**src/rtl/job_initiator_pkg.sv**
```systemverilog
// Shared types and default parameters for the job_initiator block.
// State encoding is fixed so it can be observed from a debug bus.
package job_initiator_pkg;

    typedef enum logic [1:0] {
        ST_IDLE   = 2'b00,
        ST_LAUNCH = 2'b01,
        ST_WAIT   = 2'b10,
        ST_HOLD   = 2'b11
    } state_t;

    localparam int DATA_W_DEF  = 8;
    localparam int DEPTH_DEF   = 4;
    localparam int TIMEOUT_DEF = 64;

endpackage

```
**src/rtl/job_initiator_fifo.sv**
```systemverilog
// job_fifo: operand queue with extra-MSB pointers so full and empty differ.
// Push is dropped when full; pop is dropped when empty.
module job_fifo
    import job_initiator_pkg::*;
#(
    parameter int DATA_W = DATA_W_DEF,
    parameter int DEPTH  = DEPTH_DEF
) (
    input  logic              clk,
    input  logic              rst,
    input  logic              i_push,
    input  logic [DATA_W-1:0] i_data,
    input  logic              i_pop,
    output logic [DATA_W-1:0] o_data,
    output logic              o_full,
    output logic              o_empty
);

    localparam int AW = $clog2(DEPTH);

    logic [DATA_W-1:0] r_mem [DEPTH];
    logic [AW:0]       r_wptr;
    logic [AW:0]       r_rptr;
    logic              w_push;
    logic              w_pop;

    assign w_push = i_push && !o_full;
    assign w_pop  = i_pop && !o_empty;

    always_ff @(posedge clk) begin
        if (!rst) begin
            r_wptr <= '0;
            r_rptr <= '0;
        end else begin
            if (w_push) r_wptr <= r_wptr + 1'b1;
            if (w_pop)  r_rptr <= r_rptr + 1'b1;
        end
    end

    always_ff @(posedge clk) begin
        if (w_push) r_mem[r_wptr[AW-1:0]] <= i_data;
    end

    assign o_data  = r_mem[r_rptr[AW-1:0]];
    assign o_empty = (r_wptr == r_rptr);
    assign o_full  = (r_wptr[AW] != r_rptr[AW]) &&
                     (r_wptr[AW-1:0] == r_rptr[AW-1:0]);

endmodule

```
**src/rtl/job_initiator.sv**
```systemverilog
// job_initiator: queues operands and runs one start/done handshake per job.
// Optional WAIT abort counter: define JOB_INITIATOR_TIMEOUT_EN.
module job_initiator
    import job_initiator_pkg::*;
#(
    parameter int DATA_W  = DATA_W_DEF,
    parameter int DEPTH   = DEPTH_DEF,
    parameter int TIMEOUT = TIMEOUT_DEF
) (
    input  logic              clk,
    input  logic              rst,
    input  logic              in_valid,
    output logic              in_ready,
    input  logic [DATA_W-1:0] in_data,
    output logic              core_start,
    output logic [DATA_W-1:0] core_data,
    input  logic              core_done,
    input  logic [DATA_W-1:0] core_result,
    output logic              out_valid,
    input  logic              out_ready,
    output logic [DATA_W-1:0] out_data,
    output logic              out_err,
    output logic              busy
);

    state_t            r_state;
    state_t            w_next;
    logic              w_pop;
    logic              w_capture;
    logic              w_expire;
    logic              w_full;
    logic              w_empty;
    logic [DATA_W-1:0] w_head;
    logic              r_core_start;
    logic [DATA_W-1:0] r_core_data;
    logic              r_out_valid;
    logic [DATA_W-1:0] r_out_data;

    job_fifo #(
        .DATA_W (DATA_W),
        .DEPTH  (DEPTH)
    ) u_fifo (
        .clk     (clk),
        .rst     (rst),
        .i_push  (in_valid),
        .i_data  (in_data),
        .i_pop   (w_pop),
        .o_data  (w_head),
        .o_full  (w_full),
        .o_empty (w_empty)
    );

`ifdef JOB_INITIATOR_TIMEOUT_EN
    localparam int TCW = (TIMEOUT > 1) ? $clog2(TIMEOUT) : 1;
    localparam logic [TCW-1:0] TC_LAST = TCW'(TIMEOUT - 1);

    logic [TCW-1:0] r_tcnt;
    logic           r_out_err;

    // A done in the expiring cycle takes priority over the abort.
    assign w_expire = (r_state == ST_WAIT) && !core_done &&
                      (r_tcnt == TC_LAST);

    always_ff @(posedge clk) begin
        if (!rst || r_state != ST_WAIT || core_done)
            r_tcnt <= '0;
        else
            r_tcnt <= r_tcnt + 1'b1;
    end

    always_ff @(posedge clk) begin
        if (!rst)           r_out_err <= 1'b0;
        else if (w_capture) r_out_err <= 1'b0;
        else if (w_expire)  r_out_err <= 1'b1;
    end

    assign out_err = r_out_err;
`else
    assign w_expire = 1'b0;
    assign out_err  = 1'b0;
`endif

    always_ff @(posedge clk) begin
        if (!rst) r_state <= ST_IDLE;
        else      r_state <= w_next;
    end

    always_comb begin
        w_next    = r_state;
        w_pop     = 1'b0;
        w_capture = 1'b0;
        unique case (r_state)
            ST_IDLE: begin
                if (!w_empty) begin
                    w_pop  = 1'b1;
                    w_next = ST_LAUNCH;
                end
            end
            ST_LAUNCH: w_next = ST_WAIT;
            ST_WAIT: begin
                if (core_done) begin
                    w_capture = 1'b1;
                    w_next    = ST_HOLD;
                end else if (w_expire) begin
                    w_next = ST_HOLD;
                end
            end
            ST_HOLD: begin
                if (out_ready) w_next = ST_IDLE;
            end
        endcase
    end

    always_ff @(posedge clk) begin
        if (!rst) begin
            r_core_start <= 1'b0;
            r_core_data  <= '0;
            r_out_valid  <= 1'b0;
            r_out_data   <= '0;
        end else begin
            r_core_start <= w_pop;
            r_out_valid  <= (w_next == ST_HOLD);
            if (w_pop)          r_core_data <= w_head;
            if (w_capture)      r_out_data  <= core_result;
            else if (w_expire)  r_out_data  <= '0;
        end
    end

    assign core_start = r_core_start;
    assign core_data  = r_core_data;
    assign out_valid  = r_out_valid;
    assign out_data   = r_out_data;
    assign in_ready   = !w_full;
    assign busy       = (r_state != ST_IDLE) || !w_empty;

endmodule

```
**config.mk**
```make
export PLATFORM = asap7
export DESIGN_NAME = job_initiator
export DESIGN_NICKNAME = d
export VERILOG_FILES = /design/src/rtl/job_initiator_pkg.sv /design/src/rtl/job_initiator_fifo.sv /design/src/rtl/job_initiator.sv
export SDC_FILE = /design/constraint.sdc
export NUM_CORES = 1
export LEC_CHECK = 0
export BUFFER_PORTS_ARGS = -buffer_cell BUFx2_ASAP7_75t_R
export CAP_MARGIN = 30
export CORE_UTILIZATION = 40
export CORNER = WC
export DETAILED_ROUTE_END_ITERATION = 6
export SYNTH_ARGS = -nofsm -noshare
export SYNTH_HDL_FRONTEND = slang
export SYNTH_HIERARCHICAL = 1
export SYNTH_MINIMUM_KEEP_SIZE = 0
export SYNTH_SLANG_ARGS = --single-unit
```
**constraint.sdc**
```tcl
# times in ps, capacitances in fF
create_clock -name clk -period 471 [get_ports clk]
set_input_delay 47.1 -clock clk [delete_from_list [all_inputs] [get_ports clk]]
set_output_delay 47.1 -clock clk [all_outputs]
set_load 0.5 [all_outputs]
```
# Word-level counts from Yosys, hierarchy flattened
# Memories as Yosys holds them, arrays and structs flattened. A register that Yosys moved wholly into a read port is not among the register bits.
# Cells that the tools add are included.
# op_classes
n_reduce_logical	9
n_eq_ne	7
addsub	2
n_mux	11
# op_table
op	n
two-way mux 8 bit	1
one-hot mux 2 bit (4 select lines)	1
adder 3 x 1 -> 3 bit, second input constant	2
== test 2 bit, second input constant	3
two-way mux 1 bit	6
two-way mux 2 bit	3
== test 3 bit	1
logical AND 1 bit	3
zero test 1 bit	3
== test 2 x 1 -> 1 bit, second input constant	1
== test 2 bit	1
zero test 2 bit	1
nonzero test 2 bit	1
logical OR 1 bit	1
!= test 1 bit	1
# word_totals
out_inout_bits	21
inputBits	21
word_cells	36
regBits	18
mem_bits_rw	32
memories	1
# memory_table
name	depth	width	read_ports	rd_clocked_by_memory_dff	wr	line_no	rtl
u_fifo.r_mem	4	8	1	1	1	job_initiator_fifo.sv:21	logic [DATA_W-1:0] r_mem [DEPTH];

# Logic depth before layout (Yosys ltp)
# Gate-level depths: netlist of the first run.
# depth
depth_word	6
depth_mapped	9
ltp_nobuf	7

# Hierarchy
# Netlist of the first run, hierarchy kept.
# modules_own_cells
mod	cells_per_inst	area_each_um2	seq_area_each_um2	n_inst
job_fifo	223	28.956	11.664	1
job_initiator	114	14.172	5.832	1

# Least setup slack after synthesis of the first run
# Ideal clock, no wire load.
# synth_path
path_type	register -> register
from	reg u_fifo.r_rptr[0]
to	reg (tool-made name)
path_buffers	1
arrival_time_ps	422.1
setup_time_ps	9.1
stages_incl_launch_ff	9
synth_period_minus_slack_ps	431.2
t_required_ps	461.9
slack_ps	39.8
path_cell_list	DFFHQNx1 -> XNOR2x2 -> AND3x1 -> NOR2x2 -> INVx1 -> AO31x2 -> OAI21x1 -> OA211x2 -> BUFx2
# synth_rtl
item	line_no	rtl
start, declared	job_initiator_fifo.sv:23	logic [AW:0] r_rptr;
start signal, assigned	job_initiator_fifo.sv:36	if (w_pop) r_rptr <= r_rptr + 1'b1;

# Final worst setup path of the first run
# layout_path
from	reg u_fifo.r_rptr[1]
to	out busy
# layout_via
elab_chain_len	3
# layout_lines
item	line_no	rtl
== test 3 bit	job_initiator_fifo.sv:45	assign o_empty = (r_wptr == r_rptr);
net w_empty	job_initiator.sv:32	logic w_empty;
zero test 1 bit	job_initiator.sv:134	assign busy = (r_state != ST_IDLE) || !w_empty;
logical OR 1 bit	job_initiator.sv:134	
end, declared	job_initiator.sv:23	output logic busy
# The timed path passes the listed nets, and every way through them passes these cells.

==> results of run 1 <==
==> state kept, by name (all words and copies together) (netlist names), named ones only <==
| register | cells |
|---|---|
| r_state | 2 |
| u_fifo/r_mem | 32 |
| out_data | 8 |
| core_data | 8 |
| u_fifo/r_wptr | 3 |
| u_fifo/r_rptr | 3 |
| core_start | 1 |
| out_valid | 1 |
==> cell usage in the layout, fill, tap and decap left out <==
| master | instances |
|---|---|
| XNOR2x2_ASAP7_75t_R | 3 |
| AO21x1_ASAP7_75t_R | 17 |
| DFFHQNx1_ASAP7_75t_R | 59 |
| OR3x1_ASAP7_75t_R | 10 |
| OA31x2_ASAP7_75t_R | 2 |
| INVx1_ASAP7_75t_R | 54 |
| OA21x2_ASAP7_75t_R | 35 |
| AND4x1_ASAP7_75t_R | 8 |
| INVx3_ASAP7_75t_R | 1 |
| BUFx6f_ASAP7_75t_R | 1 |
| AND2x2_ASAP7_75t_R | 6 |
| NOR2x2_ASAP7_75t_R | 1 |
| XOR2x2_ASAP7_75t_R | 3 |
| XOR2x1_ASAP7_75t_R | 1 |
| OR4x1_ASAP7_75t_R | 18 |
| BUFx5_ASAP7_75t_R | 1 |
| OA211x2_ASAP7_75t_R | 25 |
| OR4x2_ASAP7_75t_R | 6 |
| INVx2_ASAP7_75t_R | 1 |
| TIELOx1_ASAP7_75t_R | 1 |
| NAND2x1_ASAP7_75t_R | 25 |
| AND3x4_ASAP7_75t_R | 1 |
| NOR2x1_ASAP7_75t_R | 2 |
| OR2x2_ASAP7_75t_R | 1 |
| XNOR2x1_ASAP7_75t_R | 1 |
| BUFx2_ASAP7_75t_R | 76 |
| AO31x2_ASAP7_75t_R | 3 |
| OR3x2_ASAP7_75t_R | 1 |
| NAND2x2_ASAP7_75t_R | 1 |
| OAI21x1_ASAP7_75t_R | 3 |
| OR5x1_ASAP7_75t_R | 1 |
| DFFHQNx2_ASAP7_75t_R | 1 |
| BUFx4f_ASAP7_75t_R | 4 |
| NAND3x1_ASAP7_75t_R | 1 |
| AND3x1_ASAP7_75t_R | 8 |
==> area by class of cell <==
class / count / share of cell area, %
tap: 76 / 4.61
clock buffer: 13 / 2.33
tie: 1 / 0.0910
clock inverter: 1 / 0.152
inverter: 55 / 5.03
sequential: 60 / 36.4
multi-input combinational: 183 / 40.7
timing repair buffer: 69 / 10.7
==> per-layer routing <==
metal | GRT usage, % | wire length [µm]
M7 | 0 | 0
M5 | 2.75 | 30
M6 | 0 | 0
M3 | 11.8 | 353
M2 | 15.4 | 341
M4 | 2.32 | 57
==> critical path, delay by kind of cell, from the launching register on <==
family	cells	cell delay (ps)
DFF	1	96
buffers and inverters	3	68
xor gates and xnor gates	1	55
and+or+nand+nor	2	91
==> cell families (layout without fill, tap and decap cells) <==
| group | after synthesis | after routing | share of synthesized area (%) |
|---|---|---|---|
| AO/OA/AOI/OAI | 85 | 85 | 21.9 |
| other | 1 | 1 | 0.101 |
| flip-flops | 60 | 60 | 40.6 |
| AND/OR/NAND/NOR | 90 | 90 | 20.1 |
| buffers and inverters | 93 | 138 | 14.3 |
| XOR/XNOR | 8 | 8 | 3.04 |
==> stage by stage <==
step / cells / setup TNS (ps)
global route: 458 / -0.610
finish: 458 / 0
CTS: 451 / 0
floorplan: 337 / 0
global placement: 425 / 0
detailed placement: 425 / 0
==> worst max path at each step <==
| stage | start | endpoint |
|---|---|---|
| finish | u_fifo/r_rptr[1] | busy |
| global placement | u_fifo/r_wptr[1] | u_fifo/r_rptr[0] |
| global route | u_fifo/r_rptr[1] | busy |
| CTS | u_fifo/r_wptr[0] | busy |
| floorplan | u_fifo/r_rptr[0] | flip-flop |
| detailed placement | u_fifo/r_wptr[1] | flip-flop |
==> power groups by stage <==
stage	sequential, W	combinational (W)	clock [W]
6_report	0.000204	0.000176	0.0000677
4_1_cts	0.000205	0.000170	0.0000689
5_1_grt	0.000207	0.000187	0.0000730
2_1_floorplan	0.000207	0.000159	0
3_3_place_gp	0.000210	0.000165	0
3_5_place_dp	0.000210	0.000166	0
==> repair_timing <==
item | CTS | global route
gates cloned | 0 | 1
resized for setup | 3 | 1
endpoints found under the setup margin | 1 | 1
pin swaps | 0 | 3
setup buffers | 4 | 6
hold buffers | 8 | 0
hold endpoints to repair | 8 | 0
==> impl.org, run 1 <==
** Outcome
- The run finished with clean final reports.

** Layout
- The layout has 583 filler cells.
- Fraction of layout instances using a drive strength above 1 :: 45.3%
- Final design instance area without fill :: 48.1 µm²
- Sequential cell area :: 17.5 µm²
- Multi-input gate area :: 19.6 µm²
- Relative area change from synthesis to final layout :: 11.5%
- Number of antenna repair diodes :: 0
- End-of-flow core utilization :: 45.4%
- After the last flow step, the layout net total stands at 400.

** STA
- Headroom to the max-slew limit :: 49.5%
- After layout, the worst path uses 96.0% of the clock period.
- Derived from the worst setup path, the maximum achievable clock frequency is 2210 MHz.
- In the post-route analysis, the smallest setup slack over all paths is 18.9 ps.
- Clock period minus worst slack :: 452 ps
- Max-slew violation total from the final report :: 0
- Final worst clock skew :: 8.12 ps
- On the final layout, the worst hold slack is 16.5 ps.
- Final hold viol count :: 0
- Worst slew pin tran :: 162 ps
- Total setup violations reported at the end of the flow :: 0

** Die
- I/O pin count :: 42
- After floorplanning, the core was sized to cover 106 µm².
- Cell row count :: 38
- The die covers 153 µm².
- Height of the die :: 12.4 µm
- Die Wd :: 12.4 µm
- The initial utilization of the core area, before any placement, comes to 40.8%.

** Hold path
- Number of stages on the worst hold path :: 3
- The worst hold path begins at in_data[4].
- In this run the worst hold path is classified as in2reg.
- Hold-critical path endpoint :: u_fifo/r_mem[0][4]

** Job
- Number of max-cap violations :: 0

** Worst setup path
- Startpoint-to-endpoint class of the critical path :: reg2out
- The number of cells on the worst reg-to-reg path is 8.
- Reg2reg setup slack :: 27 ps
- For the worst setup path, the data required time is 424 ps.
- CP peak stage delay :: 96 ps
- Largest fanout on the critical path :: 5
- CP cell instances :: XNOR2x1 > AND3x4 > BUFx6f > AND3x1 > INVx1 > BUFx2
- In this run the critical register-to-register path is captured at u_fifo/r_rptr[0].
- Signal arrival time at the worst endpoint :: 405 ps
- Category of the worst setup path capture point :: primary output
- In this run the critical register-to-register path is launched from u_fifo/r_rptr[2].
- STA classifies the critical path startpoint as a flip-flop.
- The slowest stage of the critical path is the DFFHQNx1_ASAP7_75t_R cell.

** Synth
- In this run the cell area of the synthesized design comes to 43.1 µm².
- Area leader, netlist :: DFFHQNx1_ASAP7_75t_R
- For this run, the number of Yosys warnings is 33.
- Post-Synthesis Mean Instance Area :: 0.128 µm²
- Most numerous cell in the Yosys netlist :: DFFHQNx1_ASAP7_75t_R
- Of all flip-flops after synthesis, the portion carrying an async set or reset was 0%.
- After synthesis, flip-flops and latches occupy 40.6% of the total area.
- Most frequently used flop master after synthesis :: DFFHQNx1_ASAP7_75t_R
- Leading cell types by count after synthesis :: 60 x DFFHQNx1_ASAP7_75t_R, 54 x INVx1_ASAP7_75t_R, 35 x OA21x2_ASAP7_75t_R, 25 x NAND2x1_ASAP7_75t_R, 25 x OA211x2_ASAP7_75t_R
- Cell types with the largest area share after synthesis :: DFFHQNx1_ASAP7_75t_R 41%, OA21x2_ASAP7_75t_R 8.3%, OA211x2_ASAP7_75t_R 6.8%
- In this run, synthesis produced a sequential element count of 60.
- Syn_nets :: 358
- Number of instances in the synthesized netlist :: 337
- Top-area cell type share of the netlist area :: 40.6%
- Distinct cells, synth :: 31

** Power and ir drop
- Switching component of the power :: 0.000135 W
- The worst-case IR drop observed on VDD is 3.02 mV.
- For this design the ratio of total power to cell area is 9320 nW/µm².
- Internal cell power :: 0.000312 W
- Net switching is 30.2% of the power.
- Power Total :: 0.000448 W
- Power share of the clock group :: 15.1%
- For this design the static power due to leakage is 548 nW.
- Registers are responsible for 45.6% of the overall power.
- Per report_power, the combinational group accounts for 39.3% of the total.

** Drt
- After detailed routing, the number of remaining DRC violations is 0.
- After detailed routing, the total wire length is 783 µm.
- For this block, the initial DRC count from the detailed router was 49.
- Total number of vias :: 2,873
- Avg Vias per Cell :: 6.27
- Residual antenna-violating net count after detailed routing :: 0
- Total iterations of the first detailed-routing run :: 3
- Dividing the detail-routed wire length by the instance count gives 1.71 µm.

** Global route
- The number of global-route vias before repair came to 2,703.
- Remaining global-route overflow :: 0
- Overall fraction of global-route tracks in use :: 6.53%
- The first global-routing pass estimated 1.27 mm of wire.
- Entering global routing, the biggest net connects 33 pins.

** Placed design
- The placed instances occupy a cell area of 45.3 µm².
- Buffers placed on the I/O ports in this run total 40.
- Before CTS, the worst setup slack after placement is 47.9 ps.
- Routability-driven placement finished with a final weighted congestion of 0.516.
- Total half-perimeter wirelength after legalization and detailed placement :: 541 µm

** Clocking
- The H-tree generated during clock tree synthesis spans 3 levels.
- Clock tree synthesis inserted a total of 9 buffers.
- Clock slew seen by the registers of the worst setup and hold paths :: 44 ps
- Latest clock arrival within the worst-skew pair :: 93 ps
- CTS root buffer :: BUFx2_ASAP7_75t_R
- In this run the deepest clock path goes through 2 buffers.
- TritonCTS built the clock tree.
- For this design, the sink count on the clock tree is 60.
Note: power is estimated with default switching activity, not from simulation.
==> run 2, diff against run 1 <==
--- a/config.mk
+++ b/config.mk
@@ -7,9 +7,11 @@
 export LEC_CHECK = 0
 export BUFFER_PORTS_ARGS = -buffer_cell BUFx2_ASAP7_75t_R
 export CAP_MARGIN = 30
+export CORE_ASPECT_RATIO = 1.2
 export CORE_UTILIZATION = 40
 export CORNER = WC
 export DETAILED_ROUTE_END_ITERATION = 6
+export REMOVE_ABC_BUFFERS = 1
 export SYNTH_ARGS = -nofsm -noshare
 export SYNTH_HDL_FRONTEND = slang
 export SYNTH_HIERARCHICAL = 1
==> run 2 against run 1 <==
Compared with the run above:
- fmax increased by 1.2%
- hold slack improved by 5.5 ps
- register-to-register slack improved by 5 ps
- final cell count increased by 1.1%
- utilization increased by 1.6 points
- non-clock buffer count decreased by 3
- routed wire length increased by 2.2%
- cell area increased by 2.3%
- critical path type unchanged
- largest cell class unchanged
- largest power group unchanged
==> impl.org, run 2 (synthesized netlist as in run 1, its figures left out) <==
** Worst setup path
- Category of the worst setup path capture point :: primary output
- Cell family with the largest share of critical-path delay :: simple AND/OR/NAND/NOR gates
- Required time worst endpoint :: 424 ps (about the same)
- Total buffers and inverters traversed by the critical path :: 3 (unchanged)
- CP peak stage delay :: 91 ps (-5 ps)
- Signal arrival time at the worst endpoint :: 400 ps (-5 ps)
- Worst Setup Start Kind :: flip-flop
- The critical path goes through XNOR2x1 > AND3x4 > BUFx6f > AND3x1 > INVx1 > BUFx2.
- Largest fanout on the critical path :: 10 (+5)
- The setup slack of the most critical reg-to-reg path came to 32 ps (+5 ps).
- Startpoint-to-endpoint class of the critical path :: reg2out
- For this design, the slowest cell found on the critical path is DFFHQNx1_ASAP7_75t_R.

** Global route
- The global-route wire length before repair came to 1.28 mm (+0.87%).
- The remaining global-route overflow came to 0 (unchanged).
- The total routing usage reported by global routing came to 6.55% (+0.015 points).
- Pin count of the biggest net entering global routing :: 30 (-9.1%)
- Vias in the first global route :: 2,699 (-0.15%)

** Drt
- DR DRC count :: 0 (unchanged)
- Residual antenna-violating net count after detailed routing :: 0 (unchanged)
- The total via count in the routed design was 2,888 (+0.52%).
- Total iterations of the first detailed-routing run :: 4 (+1)
- The count of routing violations after the opening detailed-route iteration came to 73 (+49%).
- Total wirelength of the detailed-routed design :: 800 µm (+2.2%)
- Avg Vias per Cell :: 6.24 (-0.56%)
- The routed wirelength normalized by instance count is 1.73 µm (+1.1%).

** STA
- Final worst clock skew :: 6.68 ps (-1.45 ps)
- The highest attainable clock frequency came to 2240 MHz (+1.2%).
- Final period util :: 94.9% (-1.1 points)
- Setup repair after global routing missed its margin :: false
- Worst-case setup margin in the final layout :: 24.1 ps (+5.22 ps)
- Max-slew violation total from the final report :: 0 (unchanged)
- Clock period minus worst slack :: 447 ps (-5.22 ps)
- The setup TNS is 0 ps (unchanged).
- The number of hold violations in the final report is 0 (unchanged).
- Headroom to the max-slew limit :: 48.5% (-0.93 points)
- The transition time at the pin with the least slew margin was 165 ps (+2.98 ps).
- Total setup violations reported at the end of the flow :: 0 (unchanged)

** Placed design
- The total of buffers placed on input and output ports is 40 (unchanged).
- Post-Place Worst Slack :: 45.4 ps (-2.56 ps)
- The global placer's final weighted congestion is 0.530 (+2.5%).
- The estimated wirelength of the detail-placed design is 549 µm (+1.4%).

** Clocking
- Latest clock arrival within the worst-skew pair :: 90 ps (-3 ps)
- Clock tree from TritonCTS :: built
- Buffer levels on the longest clock path :: 2 (unchanged)
- Clock buffer count from CTS :: 9 (unchanged)
- Number of H-tree levels :: 3 (unchanged)
- CTS root buffer :: BUFx4_ASAP7_75t_R
- Clock slew seen by the registers of the worst setup and hold paths :: 31 ps (-13 ps)
- Number of clock sinks :: 60 (unchanged)

** Die
- Initial core utilization :: 41.2% (+0.47 points)
- The floorplan die height came to 13.4 µm (+8.0%).
- Die area :: 154 µm² (+0.11%)
- Die Wd :: 11.5 µm (-7.3%)
- I/O pin count :: 42 (unchanged)
- The core box area was 105 µm² (-1.1%).
- The total number of placement rows is 41 (+7.9%).

** Power and ir drop
- The maximum vdd drop was 3.06 mV (+1.2%).
- The ratio of total power to cell area came to 10,000 nW/µm² (+7.5%).
- The leakage power summed over all cells came to 573 nW (+4.7%).

** Layout
- Fraction of layout instances using a drive strength above 1 :: 45.1% (-0.14 points)
- Relative area change from synthesis to final layout :: 14.1%
- The flip-flop count of the largest register after layout is 32 (unchanged).
- The number of nets at the end of the flow came to 397 (-0.75%).
- Highest-count cells in the layout ignoring fill and taps :: 64 x BUFx2_ASAP7_75t_R, 59 x DFFHQNx1_ASAP7_75t_R, 54 x INVx1_ASAP7_75t_R, 35 x OA21x2_ASAP7_75t_R
- Number of antenna repair diodes :: 0 (unchanged)
- Leaving out fill and tap cells, the most frequent cell in the layout is BUFx2_ASAP7_75t_R.

** Job
- The number of maximum-capacitance violations came to 0 (unchanged).

** Outcome
- The run finished with clean final reports.

** Hold path
- Hold Path Class :: in2reg
## run 2: worst min-delay path: stages
cell and delay, ps:
BUFx2_ASAP7_75t_R 22, INVx1_ASAP7_75t_R 13, AO21x1_ASAP7_75t_R 30, AND3x1_ASAP7_75t_R 24
## run 2: timing repair
| action | in CTS | in global routing |
|---|---|---|
| resized for setup | 3 | 1 |
| hold buffers | 8 | 0 |
| endpoints found under the hold margin | 8 | 0 |
| setup buffers | 4 | 4 |
| pin swaps | 0 | 2 |
| endpoints found under the setup margin | 1 | 1 |
## run 2: layout make-up
| cell class | count | area [µm²] |
|---|---|---|
| Tie cell | 1 | 0.0437 |
| Multi-Input combinational cell | 183 | 19.6 |
| Fill cell | 546 | 55.4 |
| Timing Repair Buffer | 66 | 4.96 |
| Clock buffer | 16 | 2.32 |
| Tap cell | 82 | 2.39 |
| Sequential cell | 60 | 17.5 |
| Inverter | 55 | 2.42 |
## run 2: stage by stage
step	util (%)	hold WS [ps]	instance area [µm²]	total power [W]	std cells
floorplan	-	50.0	39.4	0.000339	299
finish	47.0	22.0	49.2	0.000493	463
global route	47.0	18.3	49.2	0.000510	463
detailed placement	43.5	96.5	45.5	0.000375	431
CTS	46.6	20.2	48.8	0.000492	459
global placement	43.5	96.5	45.5	0.000374	431
## run 2: per-layer routing
metal	track usage (%)	routed length, µm	vias to the layer above
M7	0	0	-
M6	0	0	0
M5	2.99	28	0
M4	2.11	57	24
M3	12.9	385	137
M2	14.1	328	1530
M1	-	-	1197
## run 2: where the power goes
group	internal [W]	switching, W
Clock	0.0000732	0.0000430
Combinational	0.0000950	0.0000759
Sequential	0.000187	0.0000183
## run 2: path summary, 6_finish.rpt
| check | startpoint | endpoint | depth (start not counted) |
|---|---|---|---|
| min | out_ready | out_valid | 4 |
| min reg2reg | u_fifo/r_mem[2][6] | u_fifo/r_mem[2][6] | 2 |
| max | u_fifo/r_rptr[1] | busy | 6 |
| max reg2reg | u_fifo/r_wptr[0] | u_fifo/r_mem[0][2] | 5 |
==> run 3, diff against run 2 <==
--- a/config.mk
+++ b/config.mk
@@ -8,7 +8,7 @@
 export BUFFER_PORTS_ARGS = -buffer_cell BUFx2_ASAP7_75t_R
 export CAP_MARGIN = 30
 export CORE_ASPECT_RATIO = 1.2
-export CORE_UTILIZATION = 40
+export CORE_UTILIZATION = 43
 export CORNER = WC
 export DETAILED_ROUTE_END_ITERATION = 6
 export REMOVE_ABC_BUFFERS = 1
==> run 3 against run 2 <==
Compared with the run above:
- die area down 5.9%
- cell area down 1.9%
- highest routed layer unchanged
- clock skew down 0.24 ps
- routed wire length down 2.9%
- flip-flop and latch count unchanged
- critical path type unchanged
- worst setup slack worse by 9.9 ps
==> impl.org, run 3 (synthesized netlist as in run 1, its figures left out) <==
** Outcome
- Outcome :: finished, final reports clean

** Power and ir drop
- Sequential fraction of design power :: 44.1% (+2.5 points)
- Maximum vdd drop :: 3.27 mV (+7.2%)
- Power per cell area :: 9630 nW/µm² (-3.8%)
- Power Total :: 0.000465 W (-5.7%)
- Internal cell power :: 0.000330 W (-6.9%)
- The proportion of power drawn by combinational gates came to 36.3% (+1.5 points).
- Switching component of the power :: 0.000134 W (-2.5%)
- The share of power burned in the clock network was 19.5% (-4.1 points).
- The leakage power summed over all cells is 554 nW (-3.5%).
- The switching fraction of total power came to 28.8% (+0.95 points).

** Hold path
- Hold Path Class :: in2reg
- Number of stages on the worst hold path :: 4 (unchanged)
- Hold-critical path endpoint :: out_valid
- The worst hold path begins at out_ready.

** STA
- Max-slew violation total from the final report :: 0 (unchanged)
- The relative slew slack came to 49.4% (+0.89 points).
- The transition time at the pin with the least slew margin came to 162 ps (-2.84 ps).
- Setup TNS after final layout :: 0 ps (unchanged)
- The final critical-path required period is 457 ps (+9.94 ps).
- The worst path setup slack after routing was 14.1 ps (-9.94 ps).
- The final cycle utilization of the critical path came to 97.0% (+2.1 points).
- The worst slack on hold paths was 24.3 ps (+2.28 ps).
- The number of hold violations in the final report came to 0 (unchanged).
- The highest attainable clock frequency came to 2190 MHz (-2.2%).
- The worst clock skew is 6.44 ps (-0.239 ps).
- Total setup violations reported at the end of the flow :: 0 (unchanged)

** Layout
- Multi-input gate area :: 19.4 µm² (-0.52%)
- Highest-count cells in the layout ignoring fill and taps :: 66 x BUFx2_ASAP7_75t_R, 59 x DFFHQNx1_ASAP7_75t_R, 54 x INVx1_ASAP7_75t_R, 35 x OA21x2_ASAP7_75t_R
- Number of antenna repair diodes :: 0 (unchanged)
- The flip-flop count of the largest register after layout came to 32 (unchanged).
- End-of-flow core utilization :: 49.2% (+2.2 points)
- The number of nets at the end of the flow is 395 (-0.50%).
- Most common library cell in the layout ignoring fill and taps :: BUFx2_ASAP7_75t_R
- The fraction of layout instances using a drive strength above 1 is 44.9% (-0.29 points).
- The fill cell instance count of the final layout was 555 (+1.6%).
- Relative area change from synthesis to final layout :: 11.9%
- The flip-flop and latch area came to 17.5 µm² (unchanged).

** Placed design
- The total of buffers placed on input and output ports is 40 (unchanged).
- GPL Wtd Cong :: 0.497 (-6.1%)
- Total half-perimeter wirelength after legalization and detailed placement :: 543 µm (-0.95%)
- Post-Place Worst Slack :: 48.6 ps (+3.23 ps)

** Drt
- Total wirelength of the detailed-routed design :: 777 µm (-2.9%)
- The routed via count divided by cell count is 6.14 (-1.5%).
- Total number of vias :: 2,820 (-2.4%)
- Routed wire length per instance :: 1.69 µm (-2.0%)
- Drt first-iter violations :: 38 (-48%)
- Total iterations of the first detailed-routing run :: 3 (-1)
- The DRC violation count after routing was 0 (unchanged).
- Residual antenna-violating net count after detailed routing :: 0 (unchanged)

** Worst setup path
- Reg-to-reg endpoint :: u_fifo/r_mem[0][2]
- The worst register-to-register path begins at u_fifo/r_wptr[0].
- The critical path is of the reg2out type.
- Signal arrival time at the worst endpoint :: 410 ps (+10 ps)
- The required time of the critical path is 424 ps (about the same).
- Worst Setup Start Kind :: flip-flop
- Largest fanout on the critical path :: 10 (unchanged)
- Reg2reg setup slack :: 45 ps (+13 ps)
- Number of cell instances on the worst register-to-register path :: 5 (unchanged)
- Category of the worst setup path capture point :: primary output

** Clocking
- Clock slew seen by the registers of the worst setup and hold paths :: 30 ps (about the same)
- The number of sinks handled by clock tree synthesis is 60 (unchanged).
- Latest clock arrival within the worst-skew pair :: 89 ps (-2 ps)
- Number of H-tree levels :: 3 (unchanged)
- Clock tree from TritonCTS :: built
- CTS root buffer :: BUFx4_ASAP7_75t_R
- The number of buffers created by CTS came to 9 (unchanged).
- Buffer levels on the longest clock path :: 2 (unchanged)

** Die
- The width of the die is 11.1 µm (-2.9%).
- I/O pin count :: 42 (unchanged)
- Std-Cell Core Area :: 98.0 µm² (-6.3%)
- Initial core utilization :: 44.0% (+2.8 points)
- Die area :: 145 µm² (-5.9%)
- The floorplan die height came to 13.0 µm (-3.0%).
- Cell row count :: 40 (-2.4%)

** Global route
- First-pass GRT wire length :: 1.23 mm (-3.5%)
- The pin count of the biggest net entering global routing was 33 (+10%).
- The total routing usage reported by global routing is 6.78% (+0.23 points).
- Vias in the first global route :: 2,624 (-2.8%)
- Remaining global-route overflow :: 0 (unchanged)

** Job
- Number of max-cap violations :: 0 (unchanged)
## run 3: cell types whose count changed in the layout (fill, tap and decap cells not counted)
cell                change
BUFx10_ASAP7_75t_R      -1
AND3x4_ASAP7_75t_R      -1
AND3x2_ASAP7_75t_R      +1
BUFx2_ASAP7_75t_R       +2
BUFx4f_ASAP7_75t_R      -2
BUFx6f_ASAP7_75t_R      -1
BUFx24_ASAP7_75t_R      -1
BUFx3_ASAP7_75t_R       +1
## run 3: stage by stage
stage	cells	area [µm²]
floorplan	299	39.4
global placement	429	45.4
detailed placement	429	45.4
CTS	451	47.6
global route	459	48.2
finish	459	48.2
## run 3: final cells by class
| class | instances | area share [%] |
|---|---|---|
| multi-input cells | 183 | 40.3 |
| flip-flops and latches | 60 | 36.3 |
| repair buffers | 64 | 9.85 |
| inverters | 55 | 5.02 |
| well taps | 80 | 4.84 |
| clock buffers | 16 | 3.60 |
| tie cells | 1 | 0.0907 |
## run 3: routing by layer
layer | track usage (%) | vias up | wire length [µm]
M5 | 3.11 | 0 | 24
M7 | 0 | - | 0
M4 | 1.76 | 24 | 50
M2 | 15.7 | 1507 | 339
M1 | - | 1192 | -
M3 | 12.8 | 97 | 362
M6 | 0 | 0 | 0
## run 3: power by group through the flow
| stage | Clock (W) | Combinational, W | Sequential [W] |
|---|---|---|---|
| 2_1_floorplan | 0 | 0.000126 | 0.000213 |
| 3_3_place_gp | 0 | 0.000163 | 0.000210 |
| 3_5_place_dp | 0 | 0.000164 | 0.000210 |
| 4_1_cts | 0.0000918 | 0.000167 | 0.000205 |
| 5_1_grt | 0.0000962 | 0.000180 | 0.000207 |
| 6_report | 0.0000908 | 0.000169 | 0.000205 |
## run 3: worst max path at each step
stage	from	endpoint	slack, ps	cells past startpoint
CTS	u_fifo/r_rptr[0]	busy	3	6
floorplan	u_fifo/r_wptr[0]	flip-flop	-116	7
global placement	u_fifo/r_wptr[0]	u_fifo/r_rptr[0]	56	7
finish	u_fifo/r_wptr[1]	busy	14	6
global route	u_fifo/r_wptr[1]	busy	-2	6
detailed placement	u_fifo/r_wptr[0]	u_fifo/r_rptr[0]	49	7
## run 3: timing repair
item / CTS / global route
pin swaps: 0 / 2
hold buffers: 5 / 3
endpoints found under the setup margin: 1 / 1
resized for setup: 2 / 1
setup buffers: 1 / 5
hold endpoints to repair: 5 / 3
## run 3: worst max-delay path: stages, from the launching register on
cell and delay [ps]:
DFFHQNx1_ASAP7_75t_R 89, XNOR2x1_ASAP7_75t_R 54, AND3x2_ASAP7_75t_R 64, BUFx6f_ASAP7_75t_R 36, AND3x1_ASAP7_75t_R 37, INVx1_ASAP7_75t_R 12, BUFx2_ASAP7_75t_R 27
